`config.mk`:
```
export PLATFORM = asap7
export DESIGN_NAME = conv_5_result_writer
export DESIGN_NICKNAME = d
export VERILOG_FILES = /design/src/rtl/conv_5_result_writer_pkg.sv /design/src/rtl/requant_clamp.sv /design/src/rtl/conv_5_result_writer.sv
export SDC_FILE = /design/constraint.sdc
export NUM_CORES = 1
export LEC_CHECK = 0
export ABC_AREA = 1
export BUFFER_PORTS_ARGS = -buffer_cell BUFx2_ASAP7_75t_R
export CORE_UTILIZATION = 45
export CORNER = TC
export DETAILED_ROUTE_END_ITERATION = 10
export HOLD_SLACK_MARGIN = 12.0
export PLACE_DENSITY = 0.81
export SETUP_SLACK_MARGIN = 10.0
export SLEW_MARGIN = 20
export SYNTH_ARGS = -nofsm -noshare
export SYNTH_HDL_FRONTEND = slang
export SYNTH_SLANG_ARGS = --single-unit
```
`constraint.sdc`:
```
# times in ps, capacitances in fF
create_clock -name clk -period 600 [get_ports clk]
set_input_delay 120 -clock clk [delete_from_list [all_inputs] [get_ports clk]]
set_output_delay 120 -clock clk [all_outputs]
set_load 10 [all_outputs]
```
`src/rtl/conv_5_result_writer_pkg.sv`:
```
// Shared defaults, FSM state encoding and sizing helpers for the layer-5 result writer.
package conv_5_result_writer_pkg;

  localparam int unsigned L5_MAP_W      = 8;
  localparam int unsigned L5_MAP_H      = 8;
  localparam int unsigned L5_ADDR_W     = 7;
  localparam int unsigned L5_ACC_W      = 20;
  localparam int unsigned L5_SHIFT      = 8;
  localparam int unsigned L5_READY_ROWS = 2;
  localparam int unsigned PIX_W         = 8;

  typedef enum logic [1:0] {
    IDLE  = 2'd0,
    WRITE = 2'd1,
    DONE  = 2'd2
  } wr_state_t;

  // Counter width able to hold the value n itself (counts run 0..n).
  function automatic int unsigned cnt_width(input int unsigned n);
    return $clog2(n + 1);
  endfunction

endpackage

```
`src/rtl/requant_clamp.sv`:
```
// Combinational round-half-up, arithmetic right shift and clamp to unsigned 8 bits.
module requant_clamp
  import conv_5_result_writer_pkg::*;
#(
  parameter int unsigned ACC_W = L5_ACC_W,
  parameter int unsigned SHIFT = L5_SHIFT
) (
  input  logic [ACC_W-1:0] acc,
  output logic [PIX_W-1:0] q_c
);

  localparam int unsigned R_W    = ACC_W + 1;
  localparam int unsigned RND_SH = (SHIFT > 0) ? SHIFT - 1 : 0;
  localparam logic [R_W-1:0] RND = (SHIFT > 0) ? (R_W'(1) << RND_SH) : '0;

  logic signed [R_W-1:0] r;
  logic signed [R_W-1:0] q;

  // One guard bit keeps the rounding add from wrapping at the positive limit.
  assign r = $signed({acc[ACC_W-1], acc}) + $signed(RND);
  assign q = r >>> SHIFT;

  always_comb begin
    q_c = q[PIX_W-1:0];
    if (q[R_W-1]) begin
      q_c = '0;
    end else if (q > $signed(R_W'(255))) begin
      q_c = '1;
    end
  end

endmodule

```
`src/rtl/conv_5_result_writer.sv`:
```
// Layer-5 feature-map RAM write side: accepts raster accumulators, requantises,
// writes them out and raises the ready/complete levels that layer 6 waits on.
module conv_5_result_writer
  import conv_5_result_writer_pkg::*;
#(
  parameter int unsigned MAP_W      = L5_MAP_W,
  parameter int unsigned MAP_H      = L5_MAP_H,
  parameter int unsigned ADDR_W     = L5_ADDR_W,
  parameter int unsigned ACC_W      = L5_ACC_W,
  parameter int unsigned SHIFT      = L5_SHIFT,
  parameter int unsigned READY_ROWS = L5_READY_ROWS
) (
  input  logic              clk,
  input  logic              rst,
  input  logic              layer_5_write_begin,
  input  logic              acc_valid,
  input  logic [ACC_W-1:0]  acc_in,
  output logic              wr_en,
  output logic [ADDR_W-1:0] layer_5_write_addr,
  output logic [PIX_W-1:0]  d_out,
  output logic              conv_5_ready,
  output logic              conv_5_write_complete,
  output logic              overflow_flag
);

  localparam int unsigned TOTAL     = MAP_W * MAP_H;
  localparam int unsigned READY_CNT = READY_ROWS * MAP_W;
  localparam int unsigned CNT_W     = cnt_width(TOTAL);

  wr_state_t        state;
  logic [CNT_W-1:0] accept_cnt;
  logic [CNT_W-1:0] write_cnt;
  logic [PIX_W-1:0] q_c;
  logic             accept_c;
  logic             start_c;
  logic             last_wr_c;
  logic             ready_hit_c;

  requant_clamp #(
    .ACC_W (ACC_W),
    .SHIFT (SHIFT)
  ) u_requant (
    .acc (acc_in),
    .q_c (q_c)
  );

  assign accept_c    = (state == WRITE) && acc_valid && (accept_cnt < CNT_W'(TOTAL));
  assign start_c     = (state == IDLE) && layer_5_write_begin;
  // Flags track completed writes, so they rise at the edge closing the qualifying write.
  assign last_wr_c   = wr_en && (write_cnt == CNT_W'(TOTAL - 1));
  assign ready_hit_c = wr_en && (write_cnt == CNT_W'(READY_CNT - 1));

  always_ff @(posedge clk) begin
    if (!rst) begin
      state                 <= IDLE;
      accept_cnt            <= '0;
      write_cnt             <= '0;
      wr_en                 <= 1'b0;
      layer_5_write_addr    <= '0;
      d_out                 <= '0;
      conv_5_ready          <= 1'b0;
      conv_5_write_complete <= 1'b0;
      overflow_flag         <= 1'b0;
    end else begin
      wr_en <= accept_c;
      if (accept_c) begin
        layer_5_write_addr <= ADDR_W'(accept_cnt);
        d_out              <= q_c;
        accept_cnt         <= accept_cnt + CNT_W'(1);
      end
      if (wr_en) begin
        write_cnt <= write_cnt + CNT_W'(1);
      end

      // A dropped beat on the starting edge must still leave the flag set.
      if (acc_valid && !accept_c) begin
        overflow_flag <= 1'b1;
      end else if (start_c) begin
        overflow_flag <= 1'b0;
      end

      case (state)
        IDLE: begin
          conv_5_ready          <= 1'b0;
          conv_5_write_complete <= 1'b0;
          if (layer_5_write_begin) begin
            state      <= WRITE;
            accept_cnt <= '0;
            write_cnt  <= '0;
          end
        end
        WRITE: begin
          if (ready_hit_c) begin
            conv_5_ready <= 1'b1;
          end
          if (last_wr_c) begin
            conv_5_write_complete <= 1'b1;
            state                 <= DONE;
          end
        end
        DONE: begin
          if (!layer_5_write_begin) begin
            state                 <= IDLE;
            conv_5_ready          <= 1'b0;
            conv_5_write_complete <= 1'b0;
          end
        end
        default: begin
          state                 <= IDLE;
          conv_5_ready          <= 1'b0;
          conv_5_write_complete <= 1'b0;
        end
      endcase
    end
  end

endmodule
```
`asap7_excerpts/config.mk`:
```
# From asap7/config.mk (excerpt)
# A value set with ?= is a default, which the design's own settings replace.
export DONT_USE_CELLS          = *x1p*_ASAP7* *xp*_ASAP7*
export DONT_USE_CELLS          += SDF* ICG*
export IO_PLACER_H             ?= M4
export IO_PLACER_V             ?= M5
export MIN_ROUTING_LAYER       ?= M2
export MIN_CLK_ROUTING_LAYER   ?= M4
export MAX_ROUTING_LAYER       ?= M7
```
`asap7_excerpts/tech.lef`:
```
# From asap7/lef/asap7_tech_1x_201209.lef (excerpt)
LAYER M1
  TYPE ROUTING ;
  DIRECTION VERTICAL ;
  PITCH 0.036 ;
  WIDTH 0.018 ;
END M1
LAYER M2
  TYPE ROUTING ;
  DIRECTION HORIZONTAL ;
  WIDTH 0.018 ;
  PITCH 0.045 0.036 ;
END M2
LAYER M3
  TYPE ROUTING ;
  DIRECTION VERTICAL ;
  PITCH 0.036 ;
  WIDTH 0.018 ;
END M3
LAYER M4
  TYPE ROUTING ;
  DIRECTION HORIZONTAL ;
  PITCH 0.048 ;
  WIDTH 0.024 ;
END M4
LAYER M5
  TYPE ROUTING ;
  DIRECTION VERTICAL ;
  PITCH 0.048 ;
  WIDTH 0.024 ;
END M5
LAYER M6
  TYPE ROUTING ;
  DIRECTION HORIZONTAL ;
  PITCH 0.064 ;
  WIDTH 0.032 ;
END M6
LAYER M7
  TYPE ROUTING ;
  DIRECTION VERTICAL ;
  PITCH 0.064 ;
  WIDTH 0.032 ;
  TYPE ROUTING ;
  DIRECTION VERTICAL ;
END M7
# From asap7/lef/asap7sc7p5t_28_R_1x_220121a.lef (excerpt)
SITE asap7sc7p5t
  CLASS CORE ;
  SIZE 0.054 BY 0.270 ;
END asap7sc7p5t
```
`asap7_excerpts/setRC.tcl`:
```
# From asap7/setRC.tcl (excerpt)
# Resistance in kohm and capacitance in fF, per um of wire. Final timing uses extracted values instead.
set_layer_rc -layer M2 -resistance 4.62311E-02 -capacitance 1.84542E-01
set_layer_rc -layer M3 -resistance 3.63251E-02 -capacitance 1.53955E-01
set_layer_rc -layer M4 -resistance 2.03083E-02 -capacitance 1.89434E-01
set_layer_rc -layer M5 -resistance 1.93005E-02 -capacitance 1.71593E-01
set_layer_rc -layer M6 -resistance 1.18619E-02 -capacitance 1.76146E-01
set_layer_rc -layer M7 -resistance 1.25311E-02 -capacitance 1.47030E-01
set_wire_rc -signal -resistance 3.23151E-02 -capacitance 1.73323E-01
set_wire_rc -clock -resistance 5.13971E-02 -capacitance 1.44549E-01
```
`asap7_excerpts/cells.lib`:
```
/* Excerpt of the cell library that the flow read, with its values unchanged. Cells: for some kinds
   of gate, the type with the most total area after synthesis. It also covers part of the worst
   setup path after layout. Some of that path's arcs have their delay table, in full. The other
   tables are samples, cut to their first index points. All files have the units and conditions of
   the first. Other cells, attributes and tables are omitted. */
/* asap7/lib/NLDM/asap7sc7p5t_INVBUF_RVT_TT_nldm_220122.lib.gz */
library (asap7sc7p5t_INVBUF_RVT_TT_nldm_211120) {
  delay_model : table_lookup;
  capacitive_load_unit (1,ff);
  leakage_power_unit : "1pW";
  time_unit : "1ps";
  voltage_unit : "1V";
  nom_temperature : 25;
  nom_voltage : 0.7;
  operating_conditions (PVT_0P7V_25C) {
    process : 1;
    temperature : 25;
    voltage : 0.7;
  }
  lu_table_template (delay_template_7x7_x1) {
    variable_1 : input_net_transition;
    variable_2 : total_output_net_capacitance;
  }
  cell (BUFx2_ASAP7_75t_R) {
    area : 0.0729;
    pin (Y) {
      direction : output;
      function : "A";
      timing () {
        related_pin : "A";
        timing_sense : positive_unate;
        timing_type : combinational;
        cell_rise (delay_template_7x7_x1) {
          index_1 ("5, 10, 20, 40, 80, 160, 320");
          index_2 ("1.44, 2.88, 5.76, 11.52, 23.04, 46.08, 92.16");
          values ( \
            "17.1391, 20.4947, 26.5415, 38.1179, 60.9729, 106.576, 197.685", \
            "18.9382, 22.2233, 28.3809, 39.8884, 62.7182, 108.327, 199.436", \
            "22.2077, 25.515, 31.5351, 43.0399, 65.9169, 111.526, 202.637", \
            "27.6291, 31.04, 37.1229, 48.6769, 71.4952, 117.088, 208.215", \
            "34.9755, 38.488, 44.615, 56.2311, 79.1033, 124.755, 215.846", \
            "44.65, 48.4698, 54.6971, 66.3408, 89.2373, 135.164, 226.117", \
            "56.8816, 61.3067, 67.9985, 79.7046, 102.412, 148.057, 239.265" \
          );
        }
      }
    }
    pin (A) {
      direction : input;
      capacitance : 0.534279;
    }
  }
  cell (INVx1_ASAP7_75t_R) {
    area : 0.04374;
    leakage_power () {
      value : 51.1588;
    }
    pin (Y) {
      direction : output;
      function : "!A";
      timing () {
        related_pin : "A";
        timing_sense : negative_unate;
        timing_type : combinational;
        cell_rise (delay_template_7x7_x1) {
          index_1 ("5, 10, 20, 40, 80, 160, 320");
          index_2 ("0.72, 1.44, 2.88, 5.76, 11.52, 23.04, 46.08");
          values ( \
            "6.90715, 9.84125, 15.5755, 26.9756, 49.6911, 95.0852, 185.841", \
            "8.69936, 11.6159, 17.3129, 28.738, 51.4415, 96.774, 187.526", \
            "11.5932, 15.2686, 21.1646, 32.4575, 55.0418, 100.506, 191.151", \
            "15.6899, 20.6986, 28.2361, 39.9619, 62.513, 107.798, 198.791", \
            "21.0838, 28.1233, 38.7407, 54.3196, 77.9532, 123.03, 213.516", \
            "28.5652, 38.3047, 53.061, 74.7708, 106.1, 154.007, 243.749", \
            "38.8422, 52.0426, 72.259, 102.852, 146.785, 210.057, 305.864" \
          );
        }
      }
    }
    pin (A) {
      direction : input;
      capacitance : 0.619928;
    }
  }
}
/* asap7/lib/NLDM/asap7sc7p5t_SEQ_RVT_TT_nldm_220123.lib */
library (asap7sc7p5t_SEQ_RVT_TT_nldm_220123) {
  lu_table_template (delay_template_7x7) {
    variable_1 : input_net_transition;
    variable_2 : total_output_net_capacitance;
  }
  power_lut_template (passive_power_template_7x1) {
    variable_1 : input_transition_time;
  }
  cell (DFFHQNx1_ASAP7_75t_R) {
    area : 0.2916;
    leakage_power () {
      value : 229.737;
    }
    pin (QN) {
      direction : output;
      function : "IQN";
      timing () {
        related_pin : "CLK";
        timing_sense : non_unate;
        timing_type : rising_edge;
        cell_fall (delay_template_7x7) {
          index_1 ("5, 10, 20, 40, 80, 160, 320");
          index_2 ("0.72, 1.44, 2.88, 5.76, 11.52, 23.04, 46.08");
          values ( \
            "45.3965, 50.6291, 58.9449, 71.3712, 92.0028, 130.155, 205.035", \
            "47.1353, 52.3665, 60.6831, 73.1098, 93.7363, 131.906, 206.78", \
            "50.4067, 55.6394, 63.9543, 76.3841, 97.0178, 135.181, 210.049", \
            "56.0443, 61.2689, 69.5821, 82.014, 102.663, 140.816, 215.688", \
            "63.7522, 69.0054, 77.3232, 89.7627, 110.403, 148.556, 223.446", \
            "74.2208, 79.4393, 87.7537, 100.194, 120.85, 159.017, 233.905", \
            "88.24, 93.4425, 101.744, 114.199, 134.848, 173.039, 247.907" \
          );
        }
      }
    }
    pin (CLK) {
      direction : input;
      capacitance : 0.474736;
      internal_power () {
        when : "(!D * !QN)";
        fall_power (passive_power_template_7x1) {
          index_1 ("5, 10");
          values ( \
            "0.573837, 0.570405" \
          );
        }
      }
    }
    pin (D) {
      direction : input;
      capacitance : 0.558822;
    }
    ff (IQN,IQNN) {
      clocked_on : "CLK";
      next_state : "!D";
    }
  }
}
/* asap7/lib/NLDM/asap7sc7p5t_SIMPLE_RVT_TT_nldm_211120.lib.gz */
library (asap7sc7p5t_SIMPLE_RVT_TT_nldm_211120) {
  cell (NAND2x1_ASAP7_75t_R) {
    area : 0.08748;
    leakage_power () {
      value : 91.2355;
    }
    pin (Y) {
      direction : output;
      function : "(!A) + (!B)";
    }
    pin (A) {
      direction : input;
      capacitance : 0.990183;
    }
    pin (B) {
      direction : input;
      capacitance : 0.990331;
    }
  }
  cell (XOR2x2_ASAP7_75t_R) {
    area : 0.16038;
    leakage_power () {
      value : 239.295;
    }
    pin (Y) {
      direction : output;
      function : "(A * !B) + (!A * B)";
    }
    pin (A) {
      direction : input;
      capacitance : 0.920837;
    }
    pin (B) {
      direction : input;
      capacitance : 0.972031;
    }
  }
}
```
Word-level counts from Yosys, hierarchy flattened
Index checks and enable logic that the tools add are counted.
- register bits after elaboration: 35
- output and inout port bits: 19
- bits of input ports: 24
- logic and storage cells: 53
- mux-type cells: 19
- reductions and logical operators: 12
- magnitude comparators: 2
- eq/ne operators: 8
- $add $sub $neg: 3
- operator list (cell ; count):
    2-to-1 mux 7 bit ; 6
    adder 20 x 9 -> 21 bit, second input constant ; 1
    2-to-1 mux 8 bit ; 2
    adder 7 x 1 -> 7 bit, second input constant ; 2
    > comparator 13 x 9 -> 1 bit, second input constant ; 1
    inequality test 2 bit, second input constant ; 4
    == test 7 x 4 -> 1 bit, second input constant ; 1
    == test 7 x 6 -> 1 bit, second input constant ; 1
    < comparator 7 bit, second input constant ; 1
    logical AND 1 bit ; 6
    2-to-1 mux 2 bit ; 3
    case mux 2 bit (3 select lines) ; 1
    2-to-1 mux 1 bit ; 5
    case mux 1 bit (2 select lines) ; 2
    AND reduction 2 bit ; 2
    AND reduction 3 bit ; 1
    == test 2 x 1 -> 1 bit, second input constant ; 1
    == test 2 bit, second input constant ; 1
    logical NOT 2 bit ; 1
    nonzero test 2 bit ; 1
    logical NOT 1 bit ; 1

Logic depth before layout (Yosys ltp)
- depth in word-level cells: 6
- mapped depth: 8
- mapped depth without buffers: 8

Cells and area by module
A second synthesis with hierarchy kept.
- cell total of the unflattened synthesis: 216
- area, all modules: 28.169 um^2
- by module, submodules not included (module ; times used ; area an instance (um^2) ; sequential area each (um^2) ; cells each):
    conv_5_result_writer ; 1 ; 22.074 ; 10.206 ; 162
    requant_clamp ; 1 ; 6.094 ; 0.000 ; 54

Worst setup path after synthesis
Ideal clock, no wire load.
- path type: in2reg
- start point: input acc_in[7]
- end point: register d_out[0]
- setup slack: 300.8 ps
- path buffers: 0
- stages on the path: 7
- setup time: 21.6 ps
- arrival: 277.6 ps
- data required time: 578.4 ps
- cells stage by stage: NAND2x2 NOR2x2 NAND3x1 XOR2x2 NAND2x2 NOR3x1 OAI21x1
- cells in the longest elaborated chain, start to end: 4
- ends and longest elaborated chain (what ; line ; source):
    from (decl) ; conv_5_result_writer.sv:17 ; input logic [ACC_W-1:0] acc_in,
    adder 20 x 9 -> 21 bit * ; requant_clamp.sv:20 ; assign r = $signed({acc[ACC_W-1], acc}) + $signed(RND);
    > comparator 13 x 9 -> 1 bit ; requant_clamp.sv:27 ; end else if (q > $signed(R_W'(255))) begin
    2-to-1 mux 8 bit ; requant_clamp.sv:27 ;
    2-to-1 mux 8 bit * ; requant_clamp.sv:25 ; if (q[R_W-1]) begin
    to (signal assigned) ; conv_5_result_writer.sv:68 ; d_out <= q_c;
    to (decl) ; conv_5_result_writer.sv:20 ; output logic [PIX_W-1:0] d_out,
Mark *: on every way between the ends. The rest lies on a longest branch, timed or not.
A chain may end at the register's enable or synchronous reset.

Worst setup path in the final report
- start point: register wr_en
- end point: output wr_en
- RTL lines (what ; line ; source):
    from (decl) ; conv_5_result_writer.sv:18 ; output logic wr_en,
    from (signal assigned) ; conv_5_result_writer.sv:65 ; wr_en <= accept_c;
No word-level cell between the ends.

The excerpt's cells in the synthesized netlist
- cells by type (library cell ; count ; total area (um^2)):
    DFFHQNx1 ; 35 ; 10.206
    NAND2x1 ; 25 ; 2.187
    INVx1 ; 38 ; 1.662
    XOR2x2 ; 9 ; 1.443
    BUFx2 ; 1 ; 0.073
    other types (22) ; 97 ; 11.620
    total ; 205 ; 27.192

Worst setup path after layout, arc by arc
Extracted parasitics: loads include the wires, and delays are computed at the effective capacitance, not at the whole load.
- path type: reg2out
- clock arrival at the launching flip-flop: 49.6 ps
- arcs (library cell ; pins ; edges ; input wire delay (ps) ; slew at the input (ps) ; load (fF) ; arc delay (ps)):
    DFFHQNx1 ; CLK -> QN ; rise -> fall ; 0.0 ; 28.8 ; 2.25 ; 62.7
    INVx1 ; A -> Y ; fall -> rise ; 0.1 ; 31.2 ; 1.83 ; 20.1
    BUFx2 ; A -> Y ; rise -> rise ; 0.1 ; 24.1 ; 10.10 ; 40.9
- arrival: 174.4 ps
- data required time: 480.0 ps
- setup slack: 305.6 ps

==> results by group <==
Run status
  • Status: finished, final reports clean

Critical path
  • Worst-path cell chain: INVx1 -> BUFx2
  • Critical path launch point type: flop
  • Required time of the critical path: 480 ps
  • Cell depth of the worst flop-to-flop path: 8
  • CP top delay family: flip-flops
  • Slowest cell delay on critical path: 63 ps
  • Worst path slowest cell: DFFHQNx1
  • Levels on crit path: 2
  • CP arrival: 174 ps
  • Max FO, Critical Path: 3
  • Critical path type: reg2out
  • CP bufs+invs: 2
  • Worst Setup End Kind: output pin

Timing
  • Final-report max-slew violation count: 0
  • Final setup TNS: 0 ps
  • Worst-case clock skew: 3.88 ps
  • Maximum clock frequency: between 3 and 4 GHz
  • Least-Margin Pin Slew: 75.4 ps
  • Slew HR: 0.764
  • Final Critical Period: 294 ps
  • Final setup violation count: 0
  • Final Hold Viols: 0
  • Unrepaired setup endpoints after global routing: false
  • Period utilization: 0.491

CTS
  • CTS tree: done
  • Root Buffer: BUFx2
  • CTS Sinks: 35
  • Clk pin slew, worst setup/hold paths: 29 ps
  • H-tree Lvls: 2
  • TritonCTS Buffers: 5
  • Post-CTS resize count: 0
  • Clock buffer depth: 2
  • Hold Buf Count CTS: 0
  • Postcts setup bufs: 0
  • Latest clock arrival within the worst-skew pair: 50 ps

Hold path
  • WHS Path Cells: 1
  • Hold Crit Class: reg2reg

Floorplan
  • Chip width: about 9.8 µm
  • Die Y: a little under 10 µm
  • I/O Pins: 43
  • Effective utilization at floorplan: 0.466
  • Die ar.: 95.5 µm²
  • Row cnt: 28
  • Core Area: 58.4 µm²

Placement
  • I/O Buffers: 35
  • Global placement routability congestion: around 0.5
  • Hpwl dp: about 320 µm

Power and ir drop
  • LEAKAGE: ~26 nW
  • VDD IR max: 0.000984 V
  • Total power: approximately 0.12 mW
  • Pwr per Cell Area: between 3000 and 4000 nW/µm²

Drt
  • DRT Pass-1 Iters: 3
  • Routed M3 length: 175 µm
  • WL final: 376 µm
  • DRC Markers: 0
  • Routed vias: around 1600
  • Wire per inst: 1.25 µm
  • Post-DRT Antenna Nets: 0
  • DR vias/cell: ~5.4
  • Routed length on M2: 151 µm
  • DR iter-0 viols: 30
  • DR WL M4: 38 µm

Synth
  • Predominant post-synthesis flop cell: DFFHQNx1
  • Cells after Synth: 205
  • Ys Warns: 1
  • Register area share after synthesis: 0.375
  • Avg Cell Area, Syn: 0.133 µm²
  • Synth Net Count: 229
  • Post-synthesis instance area: 27.2 µm²
  • Ys async rst share: 0
  • Yosys reg bits: 35
  • Synth unique cells: 27

Cells and area
  • Share of cells above drive strength 1: 0.307
  • Sequential Area: ~10 µm²
  • Fillers: 308
  • Most common cell after layout, fill and taps aside: BUFx2
  • Layout area overhead: 16.4%
  • Ant. Diodes: 0
  • Commonest non-fill, non-tap cells in the layout: BUFx2, INVx1, DFFHQNx1
  • Multi-input logic area: 15.1 µm²
  • Final Util: 0.542
  • NumNets Final: around 270

Global route
  • Grt total ovfl: 0
  • GRT Resource Usage Total: 0.0535
  • First-pass GRT wire length: 672 µm
  • Vias in the first global route: approximately 1700
  • Largest net degree at the start of global routing: 15

Run
  • Max Cap Violations: 0
==> logic make-up after synthesis <==
| family | count (synthesis) | share of synthesized area |
|---|---|---|
| simple gates | 87 | 0.359 |
| buf+inv | 41 | 0.0692 |
| flops | 35 | 0.375 |
| compound gates | 29 | 0.119 |
| xor+xnor | 13 | 0.0772 |
==> final cells by class <==
type / count / share of cell area
repair buffers: 35 / 0.0806
clock buffers: 6 / 0.0138
multi-input cells: 129 / 0.477
inverters: 39 / 0.0544
well taps: 56 / 0.0516
flip-flops and latches: 35 / 0.322
==> metrics by stage <==
stage | hold slack, ps | area, µm² | instances | worst slack, ps
CTS | 53.0 | 31.7 | 300 | 305
global placement | 52.9 | 31.2 | 294 | 268
floorplan | 51.4 | 27.2 | 205 | 301
global route | 54.9 | 31.7 | 300 | 297
finish | 52.6 | 31.7 | 300 | 306
detailed placement | 53.7 | 31.2 | 294 | 264
==> where the power goes <==
group	switching, mW	leakage [nW]	total [mW]	internal [mW]
sequential	0.000632	7.70	0.0709	0.0703
clock	0.0202	0.409	0.0304	0.0102
combinational	0.0138	17.5	0.0210	0.00716
==> Yosys cell counts (all sizes together), types with 3 or more instances <==
cell type   n  area [µm²]
AND2        5       0.437
AND3       11        1.08
AO21        7       0.612
AO22        6       0.787
AOI21       4       0.467
DFFHQN     35        10.2
INV        39        1.72
NAND2      31        3.06
NAND3       7        1.39
NOR2       20        2.04
NOR3        8        1.28
OAI21       9        1.05
XNOR2       3       0.481
XOR2       10        1.62
==> sequential cells by signal, summed over array words and instances (netlist names) <==
register and cells:
layer_5_write_addr 7, conv_5_ready 1, wr_en 1, write_cnt 7
d_out 8, overflow_flag 1, state 2, conv_5_write_complete 1
accept_cnt 7
==> worst paths after layout <==
path | from | endpoint | slack [ps]
max | wr_en$_SDFF_PN0_ | wr_en | 306
min | conv_5_write_complete$_SDFFE_PN0P_ | conv_5_write_complete$_SDFFE_PN0P_ | 53
max reg2reg | state[1]$_SDFFE_PN0P_ | accept_cnt[4]$_SDFF_PN0_ | 358
min reg2reg | conv_5_write_complete$_SDFFE_PN0P_ | conv_5_write_complete$_SDFFE_PN0P_ | 53
==> routing by layer <==
layer	vias to the layer above	part of all wire	GRT usage
M7	-	0	0
M6	0	0	0
M5	0	0.029	0.0183
M4	17	0.10	0.0344
M3	63	0.47	0.101
M2	816	0.40	0.109
M1	719	-	-
(Power assumes the default switching activity.)
